## src/rtl/dmem_arbiter_if.sv

```systemverilog
// rtl/dmem_arbiter_if.sv - requester and RAM-side signal bundle for the data memory arbiter
interface dmem_arbiter_if #(
    parameter int dataW = 32,
    parameter int addrW = 16
);
    logic             cpuReq;
    logic             cpuWE;
    logic [addrW-1:0] cpuAddr;
    logic [dataW-1:0] cpuWData;
    logic             cpuGnt;
    logic             cpuRValid;
    logic [dataW-1:0] cpuRData;

    logic             dbgReq;
    logic             dbgWE;
    logic             dbgHold;
    logic [addrW-1:0] dbgAddr;
    logic [dataW-1:0] dbgWData;
    logic             dbgGnt;
    logic             dbgRValid;
    logic [dataW-1:0] dbgRData;

    logic [addrW-1:0] memAddr;
    logic [dataW-1:0] memDataW;
    logic             memRW;
    logic [dataW-1:0] memDataR;

    // Environment view: both requesters plus the RAM
    modport master (
        output cpuReq, cpuWE, cpuAddr, cpuWData,
        input  cpuGnt, cpuRValid, cpuRData,
        output dbgReq, dbgWE, dbgHold, dbgAddr, dbgWData,
        input  dbgGnt, dbgRValid, dbgRData,
        input  memAddr, memDataW, memRW,
        output memDataR
    );

    modport slave (
        input  cpuReq, cpuWE, cpuAddr, cpuWData,
        output cpuGnt, cpuRValid, cpuRData,
        input  dbgReq, dbgWE, dbgHold, dbgAddr, dbgWData,
        output dbgGnt, dbgRValid, dbgRData,
        output memAddr, memDataW, memRW,
        input  memDataR
    );
endinterface

```

## src/rtl/dmem_arbiter.sv

```systemverilog
// rtl/dmem_arbiter.sv - round-robin CPU/debug arbiter for the single-port data RAM
module dmem_arbiter #(
    parameter int dataW    = 32,
    parameter int addrW    = 16,
    parameter int HOLD_MAX = 8
) (
    input logic           sysCLK,
    input logic           sysRST,
    dmem_arbiter_if.slave bus
);
    typedef enum logic [1:0] {
        OWN_IDLE = 2'd0,
        OWN_CPU  = 2'd1,
        OWN_DBG  = 2'd2
    } owner_t;

    localparam logic [3:0] HOLD_LIM = 4'(HOLD_MAX);

    owner_t     lastOwner, ownerNext;
    logic [3:0] holdCnt, holdNext;
    logic       cpuWin, dbgWin;
    logic       rdValid, rdDbg;
    logic       rdValidNext;

    always_ff @(posedge sysCLK) begin
        if (sysRST) begin
            lastOwner <= OWN_IDLE;
            holdCnt   <= 4'd0;
            rdValid   <= 1'b0;
            rdDbg     <= 1'b0;
        end else begin
            lastOwner <= ownerNext;
            holdCnt   <= holdNext;
            rdValid   <= rdValidNext;
            rdDbg     <= dbgWin;
        end
    end

    always_comb begin
        cpuWin      = 1'b0;
        dbgWin      = 1'b0;
        ownerNext   = lastOwner;
        holdNext    = holdCnt;
        rdValidNext = 1'b0;

        // Grants are suppressed while reset is held so nothing commits mid-reset
        if (!sysRST) begin
            if (bus.cpuReq && bus.dbgReq) begin
                if (lastOwner == OWN_DBG && bus.dbgHold && holdCnt < HOLD_LIM)
                    dbgWin = 1'b1;
                else if (lastOwner == OWN_CPU)
                    dbgWin = 1'b1;
                else
                    cpuWin = 1'b1;
            end else if (bus.cpuReq) begin
                cpuWin = 1'b1;
            end else if (bus.dbgReq) begin
                dbgWin = 1'b1;
            end
        end

        if (cpuWin) ownerNext = OWN_CPU;
        if (dbgWin) ownerNext = OWN_DBG;

        // Starvation counter only runs while the CPU is actually waiting
        if (!bus.cpuReq || cpuWin)
            holdNext = 4'd0;
        else if (dbgWin && holdCnt < HOLD_LIM)
            holdNext = holdCnt + 4'd1;

        rdValidNext = (cpuWin && !bus.cpuWE) || (dbgWin && !bus.dbgWE);
    end

    always_comb begin
        bus.memAddr  = bus.cpuAddr;
        bus.memDataW = bus.cpuWData;
        bus.memRW    = 1'b0;
        if (cpuWin) begin
            bus.memRW = bus.cpuWE;
        end else if (dbgWin) begin
            bus.memAddr  = bus.dbgAddr;
            bus.memDataW = bus.dbgWData;
            bus.memRW    = bus.dbgWE;
        end
    end

    assign bus.cpuGnt    = cpuWin;
    assign bus.dbgGnt    = dbgWin;
    // A tag still in flight when reset arrives is swallowed, not returned
    assign bus.cpuRValid = rdValid && !rdDbg && !sysRST;
    assign bus.dbgRValid = rdValid && rdDbg && !sysRST;
    assign bus.cpuRData  = bus.memDataR;
    assign bus.dbgRData  = bus.memDataR;
endmodule

```

## src/flat_wrapper.sv

```systemverilog
// flat-port wrapper written by rule: the top's interface ports become plain ports
module dmem_arbiter_flat 
#(
    parameter int dataW    = 32,
    parameter int addrW    = 16,
    parameter int HOLD_MAX = 8
)
  (sysCLK, sysRST, bus_cpuReq, bus_cpuWE, bus_cpuAddr, bus_cpuWData, bus_cpuGnt, bus_cpuRValid, bus_cpuRData, bus_dbgReq, bus_dbgWE, bus_dbgHold, bus_dbgAddr, bus_dbgWData, bus_dbgGnt, bus_dbgRValid, bus_dbgRData, bus_memAddr, bus_memDataW, bus_memRW, bus_memDataR);
  dmem_arbiter_if #(.dataW(dataW), .addrW(addrW)) bus_i ();
  input logic sysCLK;
  input logic sysRST;
  input wire logic [$bits(bus_i.cpuReq)-1:0] bus_cpuReq;
  input wire logic [$bits(bus_i.cpuWE)-1:0] bus_cpuWE;
  input wire logic [$bits(bus_i.cpuAddr)-1:0] bus_cpuAddr;
  input wire logic [$bits(bus_i.cpuWData)-1:0] bus_cpuWData;
  output wire logic [$bits(bus_i.cpuGnt)-1:0] bus_cpuGnt;
  output wire logic [$bits(bus_i.cpuRValid)-1:0] bus_cpuRValid;
  output wire logic [$bits(bus_i.cpuRData)-1:0] bus_cpuRData;
  input wire logic [$bits(bus_i.dbgReq)-1:0] bus_dbgReq;
  input wire logic [$bits(bus_i.dbgWE)-1:0] bus_dbgWE;
  input wire logic [$bits(bus_i.dbgHold)-1:0] bus_dbgHold;
  input wire logic [$bits(bus_i.dbgAddr)-1:0] bus_dbgAddr;
  input wire logic [$bits(bus_i.dbgWData)-1:0] bus_dbgWData;
  output wire logic [$bits(bus_i.dbgGnt)-1:0] bus_dbgGnt;
  output wire logic [$bits(bus_i.dbgRValid)-1:0] bus_dbgRValid;
  output wire logic [$bits(bus_i.dbgRData)-1:0] bus_dbgRData;
  output wire logic [$bits(bus_i.memAddr)-1:0] bus_memAddr;
  output wire logic [$bits(bus_i.memDataW)-1:0] bus_memDataW;
  output wire logic [$bits(bus_i.memRW)-1:0] bus_memRW;
  input wire logic [$bits(bus_i.memDataR)-1:0] bus_memDataR;
  assign bus_i.cpuReq = bus_cpuReq;
  assign bus_i.cpuWE = bus_cpuWE;
  assign bus_i.cpuAddr = bus_cpuAddr;
  assign bus_i.cpuWData = bus_cpuWData;
  assign bus_cpuGnt = bus_i.cpuGnt;
  assign bus_cpuRValid = bus_i.cpuRValid;
  assign bus_cpuRData = bus_i.cpuRData;
  assign bus_i.dbgReq = bus_dbgReq;
  assign bus_i.dbgWE = bus_dbgWE;
  assign bus_i.dbgHold = bus_dbgHold;
  assign bus_i.dbgAddr = bus_dbgAddr;
  assign bus_i.dbgWData = bus_dbgWData;
  assign bus_dbgGnt = bus_i.dbgGnt;
  assign bus_dbgRValid = bus_i.dbgRValid;
  assign bus_dbgRData = bus_i.dbgRData;
  assign bus_memAddr = bus_i.memAddr;
  assign bus_memDataW = bus_i.memDataW;
  assign bus_memRW = bus_i.memRW;
  assign bus_i.memDataR = bus_memDataR;
  dmem_arbiter #(.dataW(dataW), .addrW(addrW), .HOLD_MAX(HOLD_MAX)) u_core (.sysCLK(sysCLK), .sysRST(sysRST), .bus(bus_i));
endmodule
```

## config.mk

```make
export PLATFORM = asap7
export DESIGN_NAME = dmem_arbiter_flat
export DESIGN_NICKNAME = d
export VERILOG_FILES = /design/src/rtl/dmem_arbiter_if.sv /design/src/rtl/dmem_arbiter.sv /design/src/flat_wrapper.sv
export SDC_FILE = /design/constraint.sdc
export NUM_CORES = 1
export LEC_CHECK = 0
export ABC_AREA = 1
export BUFFER_PORTS_ARGS = -buffer_cell BUFx3_ASAP7_75t_R
export CORE_MARGIN = 3
export CORE_UTILIZATION = 37
export CORNER = BC
export CTS_BUF_LIST = BUFx8_ASAP7_75t_R BUFx16f_ASAP7_75t_R
export CTS_CLUSTER_DIAMETER = 40
export DETAILED_ROUTE_END_ITERATION = 12
export GPL_ROUTABILITY_DRIVEN = 0
export PLACE_DENSITY = 0.9
export SYNTH_ARGS = -nofsm -noshare
export SYNTH_HDL_FRONTEND = slang
export SYNTH_SLANG_ARGS = --single-unit
```

## constraint.sdc

```tcl
# times in ps, capacitances in fF
create_clock -name sysCLK -period 320 [get_ports sysCLK]
set_clock_uncertainty 15 [all_clocks]
set_input_delay 32 -clock sysCLK [delete_from_list [all_inputs] [get_ports sysCLK]]
set_output_delay 32 -clock sysCLK [all_outputs]
set_load 0.5 [all_outputs]
```

==> results of run 1 <==
cell usage after synthesis (all sizes together):
cell type	n
DFFHQN	8
OAI22	1
NAND3	3
NAND2	8
OAI21	5
AND3	3
AOI21	6
OA21	1
BUF	76
OR2	1
INV	62
AO21	50
XOR2	2
AND2	1
NOR2	53
AOI211	1
worst max-delay path, stage by stage (launching register included):
cell and delay, ps:
DFFHQNx1 56, NAND2x1 20, OAI21x1 12, OAI21x1 16
BUFx6f 32, NOR2x1 14, AO21x1 18, BUFx3 13
metrics by stage:
stage	total power, mW	instance area (um^2)	utilization
2_1_floorplan	0.110	23.6	-
3_3_place_gp	0.167	33.2	0.553
3_5_place_dp	0.168	33.2	0.553
4_1_cts	0.226	34.0	0.567
5_1_grt	0.233	34.0	0.567
6_report	0.223	34.0	0.567
per-layer routing:
metal / up-vias / track usage / share of wire
M7: - / 0 / 0
M6: 0 / 0.00900 / 0.017
M5: 41 / 0.0803 / 0.28
M4: 185 / 0.0338 / 0.13
M3: 184 / 0.0880 / 0.33
M2: 958 / 0.0759 / 0.24
M1: 953 / - / -
cells in the final DEF, fill, tap and decap left out:
cell      count
BUFx8         3
BUFx2         4
AND2x2        1
INVx1        61
BUFx3       155
NAND2x1       8
NAND3x1       3
OAI21x1       5
AOI211x1      1
OAI22x1       1
AND3x1        3
AOI21x1       6
XOR2x2        2
OA21x2        1
AO21x1       50
DFFHQNx1      8
BUFx6f        2
OR2x2         1
INVx2         1
NOR2x1       53
power breakdown:
part           internal (mW)  switching (mW)  total, mW
sequential            0.0398         0.00127     0.0411
combinational         0.0792          0.0456      0.125
clock                 0.0422          0.0147     0.0569
flip-flops by register name, summed over array words and instances, names as in the netlist:
name and cells:
u_core.rdDbg 1, u_core.holdCnt 4, u_core.lastOwner 2, u_core.rdValid 1
layout make-up:
type / count / area [um^2]
fill: 354 / 26.0
timing repair buffer: 161 / 14.1
multi-input combinational: 135 / 12.7
inverter: 62 / 2.73
sequential: 8 / 2.33
tap: 56 / 1.63
clock buffer: 3 / 0.525
worst max-delay path by stage:
| stage | startpoint | end | slack (ps) | cells past startpoint |
|---|---|---|---|---|
| 4_1_cts | u_core.holdCnt[3] | bus_memDataW[3] | 46 | 7 |
| 5_1_grt | u_core.holdCnt[3] | bus_memAddr[1] | 28 | 7 |
| 3_5_place_dp | u_core.holdCnt[3] | bus_memDataW[3] | 80 | 7 |
| 2_1_floorplan | u_core.lastOwner[0] | bus_memDataW[10] | 116 | 8 |
| 6_report | u_core.holdCnt[3] | bus_memDataW[10] | 43 | 7 |
| 3_3_place_gp | u_core.lastOwner[0] | bus_memDataW[8] | 84 | 8 |
kinds of logic (layout without fill, tap and decap cells):
| family | after synthesis | count (layout) |
|---|---|---|
| simple gates | 69 | 69 |
| buf+inv | 138 | 226 |
| compound gates | 64 | 64 |
| flops | 8 | 8 |
| xor+xnor | 2 | 2 |
==> impl_metrics.yaml, run 1 <==
timing:
  setup_viol: 0
  whs_ps: 3.40
  min_period_ps: 277
  max_slew.worst_pin.slew_ps: 82.8
  fin_crit_sh: 0.866
  finalSetupTns_ps: 0
  slew_headroom: 0.741
  hold_violations: 0
  setup_slack_ps: 42.9
  report.final.slew_viol_count: 0
  rsz0062_at_grt: "false"
  max_freq_mhz: 3610
clock_tree:
  cts_tree: "built"
  cts.sinks: 8
  postCtsSetupBuffers: 0
  cts_hold_buf: 4
  cts_buffers: 3
  post_cts_resized: 0
  cts_max_path_buffers: 2
  clkTransAtPathRegs_ps: 8
  clock-root-buffer: "BUFx8"
  clkLatencyLatePin_ps: 32
  h-tree-depth: 1
logic_synthesis:
  avgSynthCellArea_um2: 0.0840
  ys_warn_count: 1
  synth-seq-cells: 8
  synth_cells: 281
  yosys.area_share.adder: 0
  synth_area_leaders: "BUFx2, NOR2x1, AO21x1"
  yosysSeqAreaShare: 0.0988
  synth_top_area_cell: "BUFx2"
  synth_compound_area_frac: 0.258
  yosysTopAreaCellShare: 0.216
  synth_cell_type_count: 20
  synth_comb_area_leader: "buffers and inverters"
  synth_xor_area_frac: 0.0136
  synthSimpleGateAreaFrac: 0.265
  synth_area_um2: 23.6
  syn-num-nets: 416
global_routing:
  grt_pass1_wl_um: 1320
  grt_max_degree: 59
  grt_use_total: 0.0556
  gr-total-overflow: 0
  first_global_vias: 2361
floorplan:
  die_x_um: 14.0
  initial_utilization: 0.393
  fp-row-count: 28
  die_area_um2: 196
  io_pins: 252
  core_area_um2: 60.0
  die_y_um: 14.0
power_and_ir_drop:
  peakVddDrop_v: 0.00142
  leakagePower_nw: 20.1
  cellPowerDensity_nw_per_um2: 6550
worst_setup_path:
  endpoint_kind: "output port"
  r2r-end: "u_core.rdValid"
  worstReg2RegStart: "u_core.holdCnt[3]"
  path_max_fanout: 58
  worstPathRequired_ps: 273
  crit_arrival_ps: 230
  startpoint_type: "flip-flop"
  r2r_setup_slack_ps: 132
  reg2reg_depth: 6
  crit_type: "reg2out"
drt:
  drt_iter0_markers: 14
  m4_length_um: 125
  wl_m2_um: 228
  firstDrtPassIters: 4
  routedWlPerCell_um: 2.23
  drc_errors: 0
  wirelength_um: 948
  viasPerCell: 5.46
  ant_nets: 0
  vias: 2321
  dr_wl_m3_um: 316
min_path:
  min_path_cells: 3
  hp-class: "in2reg"
  min_from: "sysRST"
  hold_end: "u_core.lastOwner[0]"
finish:
  layout.cells.non_filler: 425
  syn2layout_area_growth_pct: 44.1
  finalNetCount: 506
  layout-drive-gt1-share: 0.461
  n_antenna_cell: 0
status:
  status: "finished clean"
placed_design:
  dp_hpwl_um: 877
  dpl.cell_count: 418
  portBuffers: 155
  pre_cts_ws_ps: 79.6
flow_run:
  drv_cap: 0
Power figures use the tool's default switching activity.
==> run 2, diff against run 1 <==
--- a/config.mk
+++ b/config.mk
@@ -7,14 +7,15 @@
 export LEC_CHECK = 0
 export ABC_AREA = 1
 export BUFFER_PORTS_ARGS = -buffer_cell BUFx3_ASAP7_75t_R
+export CELL_PAD_IN_SITES_DETAIL_PLACEMENT = 1
+export CELL_PAD_IN_SITES_GLOBAL_PLACEMENT = 1
 export CORE_MARGIN = 3
-export CORE_UTILIZATION = 37
+export CORE_UTILIZATION = 22
 export CORNER = BC
-export CTS_BUF_LIST = BUFx8_ASAP7_75t_R BUFx16f_ASAP7_75t_R
 export CTS_CLUSTER_DIAMETER = 40
 export DETAILED_ROUTE_END_ITERATION = 12
 export GPL_ROUTABILITY_DRIVEN = 0
-export PLACE_DENSITY = 0.9
+export PLACE_DENSITY_LB_ADDON = 0.1
 export SYNTH_ARGS = -nofsm -noshare
 export SYNTH_HDL_FRONTEND = slang
 export SYNTH_SLANG_ARGS = --single-unit
==> impl_metrics.yaml, run 2 (synthesis gave the netlist of run 1 again) <==
worst_setup_path:
  path_max_fanout: 38
  critPathCapture: "bus_memDataW[12]"
  worstPathRequired_ps: 273
  r2r-end: "u_core.holdCnt[3]"
  crit_chain: "INVx1, NAND2x1, OAI21x1, OAI21x1, BUFx3, NOR2x1, AO21x1, BUFx3"
  cp_slowest_cell: "DFFHQNx1"
  endpoint_kind: "output port"
  crit_type: "reg2out"
  max_stage_delay_ps: 48
  crit_arrival_ps: 234
  worstReg2RegStart: "u_core.lastOwner[0]"
  reg2reg_depth: 7
  r2r_setup_slack_ps: 115
  critPathLaunch: "u_core.lastOwner[0]"
  startpoint_type: "flip-flop"
drt:
  drt_iter0_markers: 57
  wirelength_um: 1010
  ant_nets: 0
  viasPerCell: 5.28
  firstDrtPassIters: 2
  routedWlPerCell_um: 2.27
  drc_errors: 0
  vias: 2343
timing:
  max_slew.worst_pin.slew_ps: 92.7
  max_freq_mhz: 3560
  finalSetupTns_ps: 0
  hold_violations: 0
  min_period_ps: 281
  slew_headroom: 0.710
  report.final.slew_viol_count: 0
  fin_crit_sh: 0.878
  setup_viol: 0
  rsz0062_at_grt: "false"
status:
  status: "finished clean"
floorplan:
  die_area_um2: 268
  fp-row-count: 37
  io_pins: 252
  die_x_um: 16.4
  initial_utilization: 0.229
  core_area_um2: 103
  die_y_um: 16.4
finish:
  regMostFlops: "u_core.holdCnt"
  mostFrequentLayoutCells: "BUFx3, INVx1, NOR2x1"
  n_antenna_cell: 0
  final_util: 0.332
  finalNetCount: 507
  syn2layout_area_growth_pct: 44.9
  layout-drive-gt1-share: 0.462
  reg.largest.list: "u_core.holdCnt x4, u_core.lastOwner x2"
  final_common_cell: "BUFx3"
  largest_reg_flops: 4
min_path:
  hp-class: "in2reg"
global_routing:
  grt_max_degree: 39
  gr-total-overflow: 0
  first_global_vias: 2396
  grt_use_total: 0.0431
  grt_pass1_wl_um: 1400
clock_tree:
  cts_buffers: 3
  post_cts_resized: 0
  clkLatencyLatePin_ps: 28
  cts_max_path_buffers: 2
  cts_tree: "built"
  clock-root-buffer: "BUFx2"
  h-tree-depth: 1
  clkTransAtPathRegs_ps: 11
  cts.sinks: 8
power_and_ir_drop:
  cellPowerDensity_nw_per_um2: 5600
  p_int_mw: 0.131
  p_seq_frac: 0.213
  power.clock.fraction: 0.135
  leakagePower_nw: 19.7
  combPwrFrac: 0.651
  peakVddDrop_v: 0.000954
  switching_power_mw: 0.0602
  sw_frac_of_total: 0.315
placed_design:
  dp_hpwl_um: 932
  portBuffers: 155
flow_run:
  drv_cap: 0
[run 2: cell types whose count changed in the layout (fill, tap and decap cells not counted), sizes merged]
| cell | before | now |
|---|---|---|
| BUF | 164 | 165 |
[run 2: cell type report]
type / instances / area, um^2
clock buffer: 3 / 0.219
fill: 718 / 68.8
inverter: 62 / 2.73
multi-input combinational: 135 / 12.7
sequential: 8 / 2.33
tap: 74 / 2.16
timing repair buffer: 162 / 14.1
[run 2: how the worst min path moves through the flow]
stage               slack (ps)       from                  end  cells after the start
global placement            24  bus_cpuWE       u_core.rdValid                      2
floorplan                   12  bus_cpuWE       u_core.rdValid                      1
finish                       7     sysRST  u_core.lastOwner[0]                      3
CTS                          6     sysRST  u_core.lastOwner[0]                      3
detailed placement          24  bus_cpuWE       u_core.rdValid                      2
global route                 6  bus_dbgWE       u_core.rdValid                      3
[run 2: power groups by stage]
stage	sequential [mW]	clock [mW]	combinational, mW
floorplan	0.0418	0	0.0677
global placement	0.0419	0	0.126
detailed placement	0.0419	0	0.127
CTS	0.0408	0.0263	0.128
global route	0.0408	0.0284	0.133
finish	0.0408	0.0259	0.125
[run 2: routing by layer]
| layer | up-vias | GRT usage | routed length (um) |
|---|---|---|---|
| M2 | 1013 | 0.0664 | 285 |
| M1 | 955 | - | - |
| M5 | 21 | 0.0562 | 237 |
| M6 | 0 | 0.00113 | 2 |
| M7 | - | 0 | 0 |
| M3 | 178 | 0.0618 | 307 |
| M4 | 176 | 0.0359 | 174 |
[run 2: critical path, delay by kind of cell, from the launching register on]
kind | cells | cell delay, ps
simple gates | 2 | 27
flops | 1 | 48
buf+inv | 3 | 71
compound gates | 3 | 46
[run 2: per-stage QoR]
step                      instance area (um^2)  cells  setup slack, ps  total power, mW  hold WS (ps)
final                                     34.2    444             38.9            0.191          6.54
after global routing                      34.2    444             23.6            0.202          5.70
after CTS                                 34.2    444             40.5            0.195          6.08
after detailed placement                  33.7    437             72.5            0.168          24.1
after global placement                    33.7    437             75.7            0.168          23.9
after floorplan                           23.6    281              116            0.110          11.8
[run 2: repair_timing]
action | 4_1_cts | 5_1_grt
hold buffers | 4 | 0
endpoints found under the hold margin | 3 | 0
setup buffers | 0 | 0
==> run 3, diff against run 2 <==
--- a/config.mk
+++ b/config.mk
@@ -5,12 +5,11 @@
 export SDC_FILE = /design/constraint.sdc
 export NUM_CORES = 1
 export LEC_CHECK = 0
-export ABC_AREA = 1
 export BUFFER_PORTS_ARGS = -buffer_cell BUFx3_ASAP7_75t_R
 export CELL_PAD_IN_SITES_DETAIL_PLACEMENT = 1
 export CELL_PAD_IN_SITES_GLOBAL_PLACEMENT = 1
 export CORE_MARGIN = 3
-export CORE_UTILIZATION = 22
+export CORE_UTILIZATION = 23
 export CORNER = BC
 export CTS_CLUSTER_DIAMETER = 40
 export DETAILED_ROUTE_END_ITERATION = 12
==> impl_metrics.yaml, run 3 <==
drt:
  wirelength_um: 1030
  drt_iter0_markers: 28
  routedWlPerCell_um: 2.72
  drc_errors: 0
  ant_nets: 0
  viasPerCell: 5.74
  vias: 2165
  firstDrtPassIters: 2
finish:
  fin_area_um2: 33.9
  layout-drive-gt1-share: 0.869
  reg.largest.list: "u_core.holdCnt x4, u_core.lastOwner x2"
  layout.cells.non_filler: 377
  syn2layout_area_growth_pct: 41.4
  regMostFlops: "u_core.holdCnt"
  finalNetCount: 442
  mostFrequentLayoutCells: "BUFx3, AND2x4, AO21x2"
  final_common_cell: "BUFx3"
  n_antenna_cell: 0
  largest_reg_flops: 4
  final_util: 0.343
logic_synthesis:
  syn-num-nets: 351
  yosysTopAreaCellShare: 0.286
  synth_cell_type_count: 22
  yosysMostFrequentCell: "BUFx2"
  synthArstFlopShare: 0
  synth-seq-cells: 8
  yosysSeqAreaShare: 0.0974
  avgSynthCellArea_um2: 0.111
  synth_flop_cell: "DFFHQNx1"
  ys_warn_count: 1
  synth_common_cells: "BUFx2, AND2x4, AO21x2"
  synth_area_leaders: "AND2x4, BUFx2, AO21x2"
  synth_cells: 216
  synth_top_area_cell: "AND2x4"
  synth_area_um2: 24.0
min_path:
  hold_end: "u_core.rdValid"
  hp-class: "in2reg"
  min_from: "bus_cpuWE"
  min_path_cells: 3
floorplan:
  die_y_um: 16.2
  initial_utilization: 0.243
  core_area_um2: 98.7
  fp-row-count: 36
  io_pins: 252
  die_area_um2: 263
  die_x_um: 16.2
worst_setup_path:
  crit_type: "reg2out"
  worstReg2RegStart: "u_core.lastOwner[1]"
  worstPathRequired_ps: 273
  r2r_setup_slack_ps: 97
  critPathLaunch: "u_core.lastOwner[1]"
  reg2reg_depth: 6
  r2r-end: "u_core.holdCnt[0]"
  crit_arrival_ps: 256
  startpoint_type: "flip-flop"
  endpoint_kind: "output port"
  path_max_fanout: 52
placed_design:
  pre_cts_ws_ps: 57.5
  portBuffers: 155
  dp_hpwl_um: 924
  post_dp_cell_area_um2: 33.4
  dpl.cell_count: 371
timing:
  hold_violations: 0
  min_period_ps: 303
  setup_viol: 0
  finalSetupTns_ps: 0
  slew_headroom: 0.651
  max_slew.worst_pin.slew_ps: 112
  max_freq_mhz: 3300
  report.final.slew_viol_count: 0
  rsz0062_at_grt: "false"
  setup_slack_ps: 17.4
  whs_ps: 6.45
  fin_crit_sh: 0.946
power_and_ir_drop:
  power.total_mw: 0.199
  leakagePower_nw: 24.9
  peakVddDrop_v: 0.000969
  cellPowerDensity_nw_per_um2: 5860
clock_tree:
  cts_hold_buf: 3
  clkTransAtPathRegs_ps: 11
  h-tree-depth: 1
  cts_max_path_buffers: 2
  cts_buffers: 3
  postCtsSetupBuffers: 0
  post_cts_resized: 0
  clkLatencyLatePin_ps: 27
  clock-root-buffer: "BUFx2"
  cts_tree: "built"
  cts.sinks: 8
global_routing:
  grt_use_total: 0.0446
  grt_max_degree: 53
  gr-total-overflow: 0
  grt_pass1_wl_um: 1410
  first_global_vias: 2262
status:
  status: "finished clean"
flow_run:
  drv_cap: 0
-- run 3: cell types whose count changed after synthesis, sizes merged, moves of 2 or more --
| cell | previous run | this run |
|---|---|---|
| AND2 | 1 | 51 |
| AND4 | 0 | 2 |
| AO21 | 50 | 52 |
| AOI21 | 6 | 1 |
| BUF | 76 | 74 |
| INV | 62 | 11 |
| NAND2 | 8 | 1 |
| NAND3 | 3 | 0 |
| NOR2 | 53 | 0 |
| OR3 | 0 | 2 |
-- run 3: kinds of logic after synthesis --
family | synth area share
AO/OA/AOI/OAI | 0.268
XOR/XNOR | 0.00670
buffers and inverters | 0.288
flip-flops | 0.0974
AND/OR/NAND/NOR | 0.340
-- run 3: worst max-delay path by stage --
| stage | endpoint | slack, ps |
|---|---|---|
| global route | bus_memDataW[1] | 13 |
| global placement | bus_memDataW[11] | 62 |
| CTS | bus_memAddr[9] | 26 |
| detailed placement | bus_memDataW[7] | 57 |
| finish | bus_memDataW[1] | 17 |
| floorplan | bus_memAddr[0] | 112 |
-- run 3: final cells by class --
class                           count  area [um^2]
Clock buffer                        3        0.219
Fill cell                         637         64.8
Inverter                           11        0.554
Multi-Input combinational cell    123         14.7
Sequential cell                     8         2.33
Tap cell                           72         2.10
Timing Repair Buffer              160         14.0
-- run 3: where the power goes --
| group | total [mW] | internal, mW | switching (mW) |
|---|---|---|---|
| Combinational | 0.133 | 0.0928 | 0.0402 |
| Clock | 0.0251 | 0.0125 | 0.0125 |
| Sequential | 0.0406 | 0.0394 | 0.00118 |
| Total | 0.199 | 0.145 | 0.0539 |
-- run 3: per-layer routing --
metal  share of wire  routed length (um)  GRT usage
M2              0.30                 304     0.0713
M3              0.31                 313     0.0616
M4              0.16                 163     0.0347
M5              0.23                 236     0.0582
M6            0.0068                   7    0.00411
M7                 0                   0          0
-- run 3: worst max-delay path, cell delays in order (launching register included) --
cell      delay (ps)
DFFHQNx1          45
INVx2              9
AND4x2            17
OAI21x1           31
INVx5             41
AND2x4            30
AO21x2            18
BUFx3             12
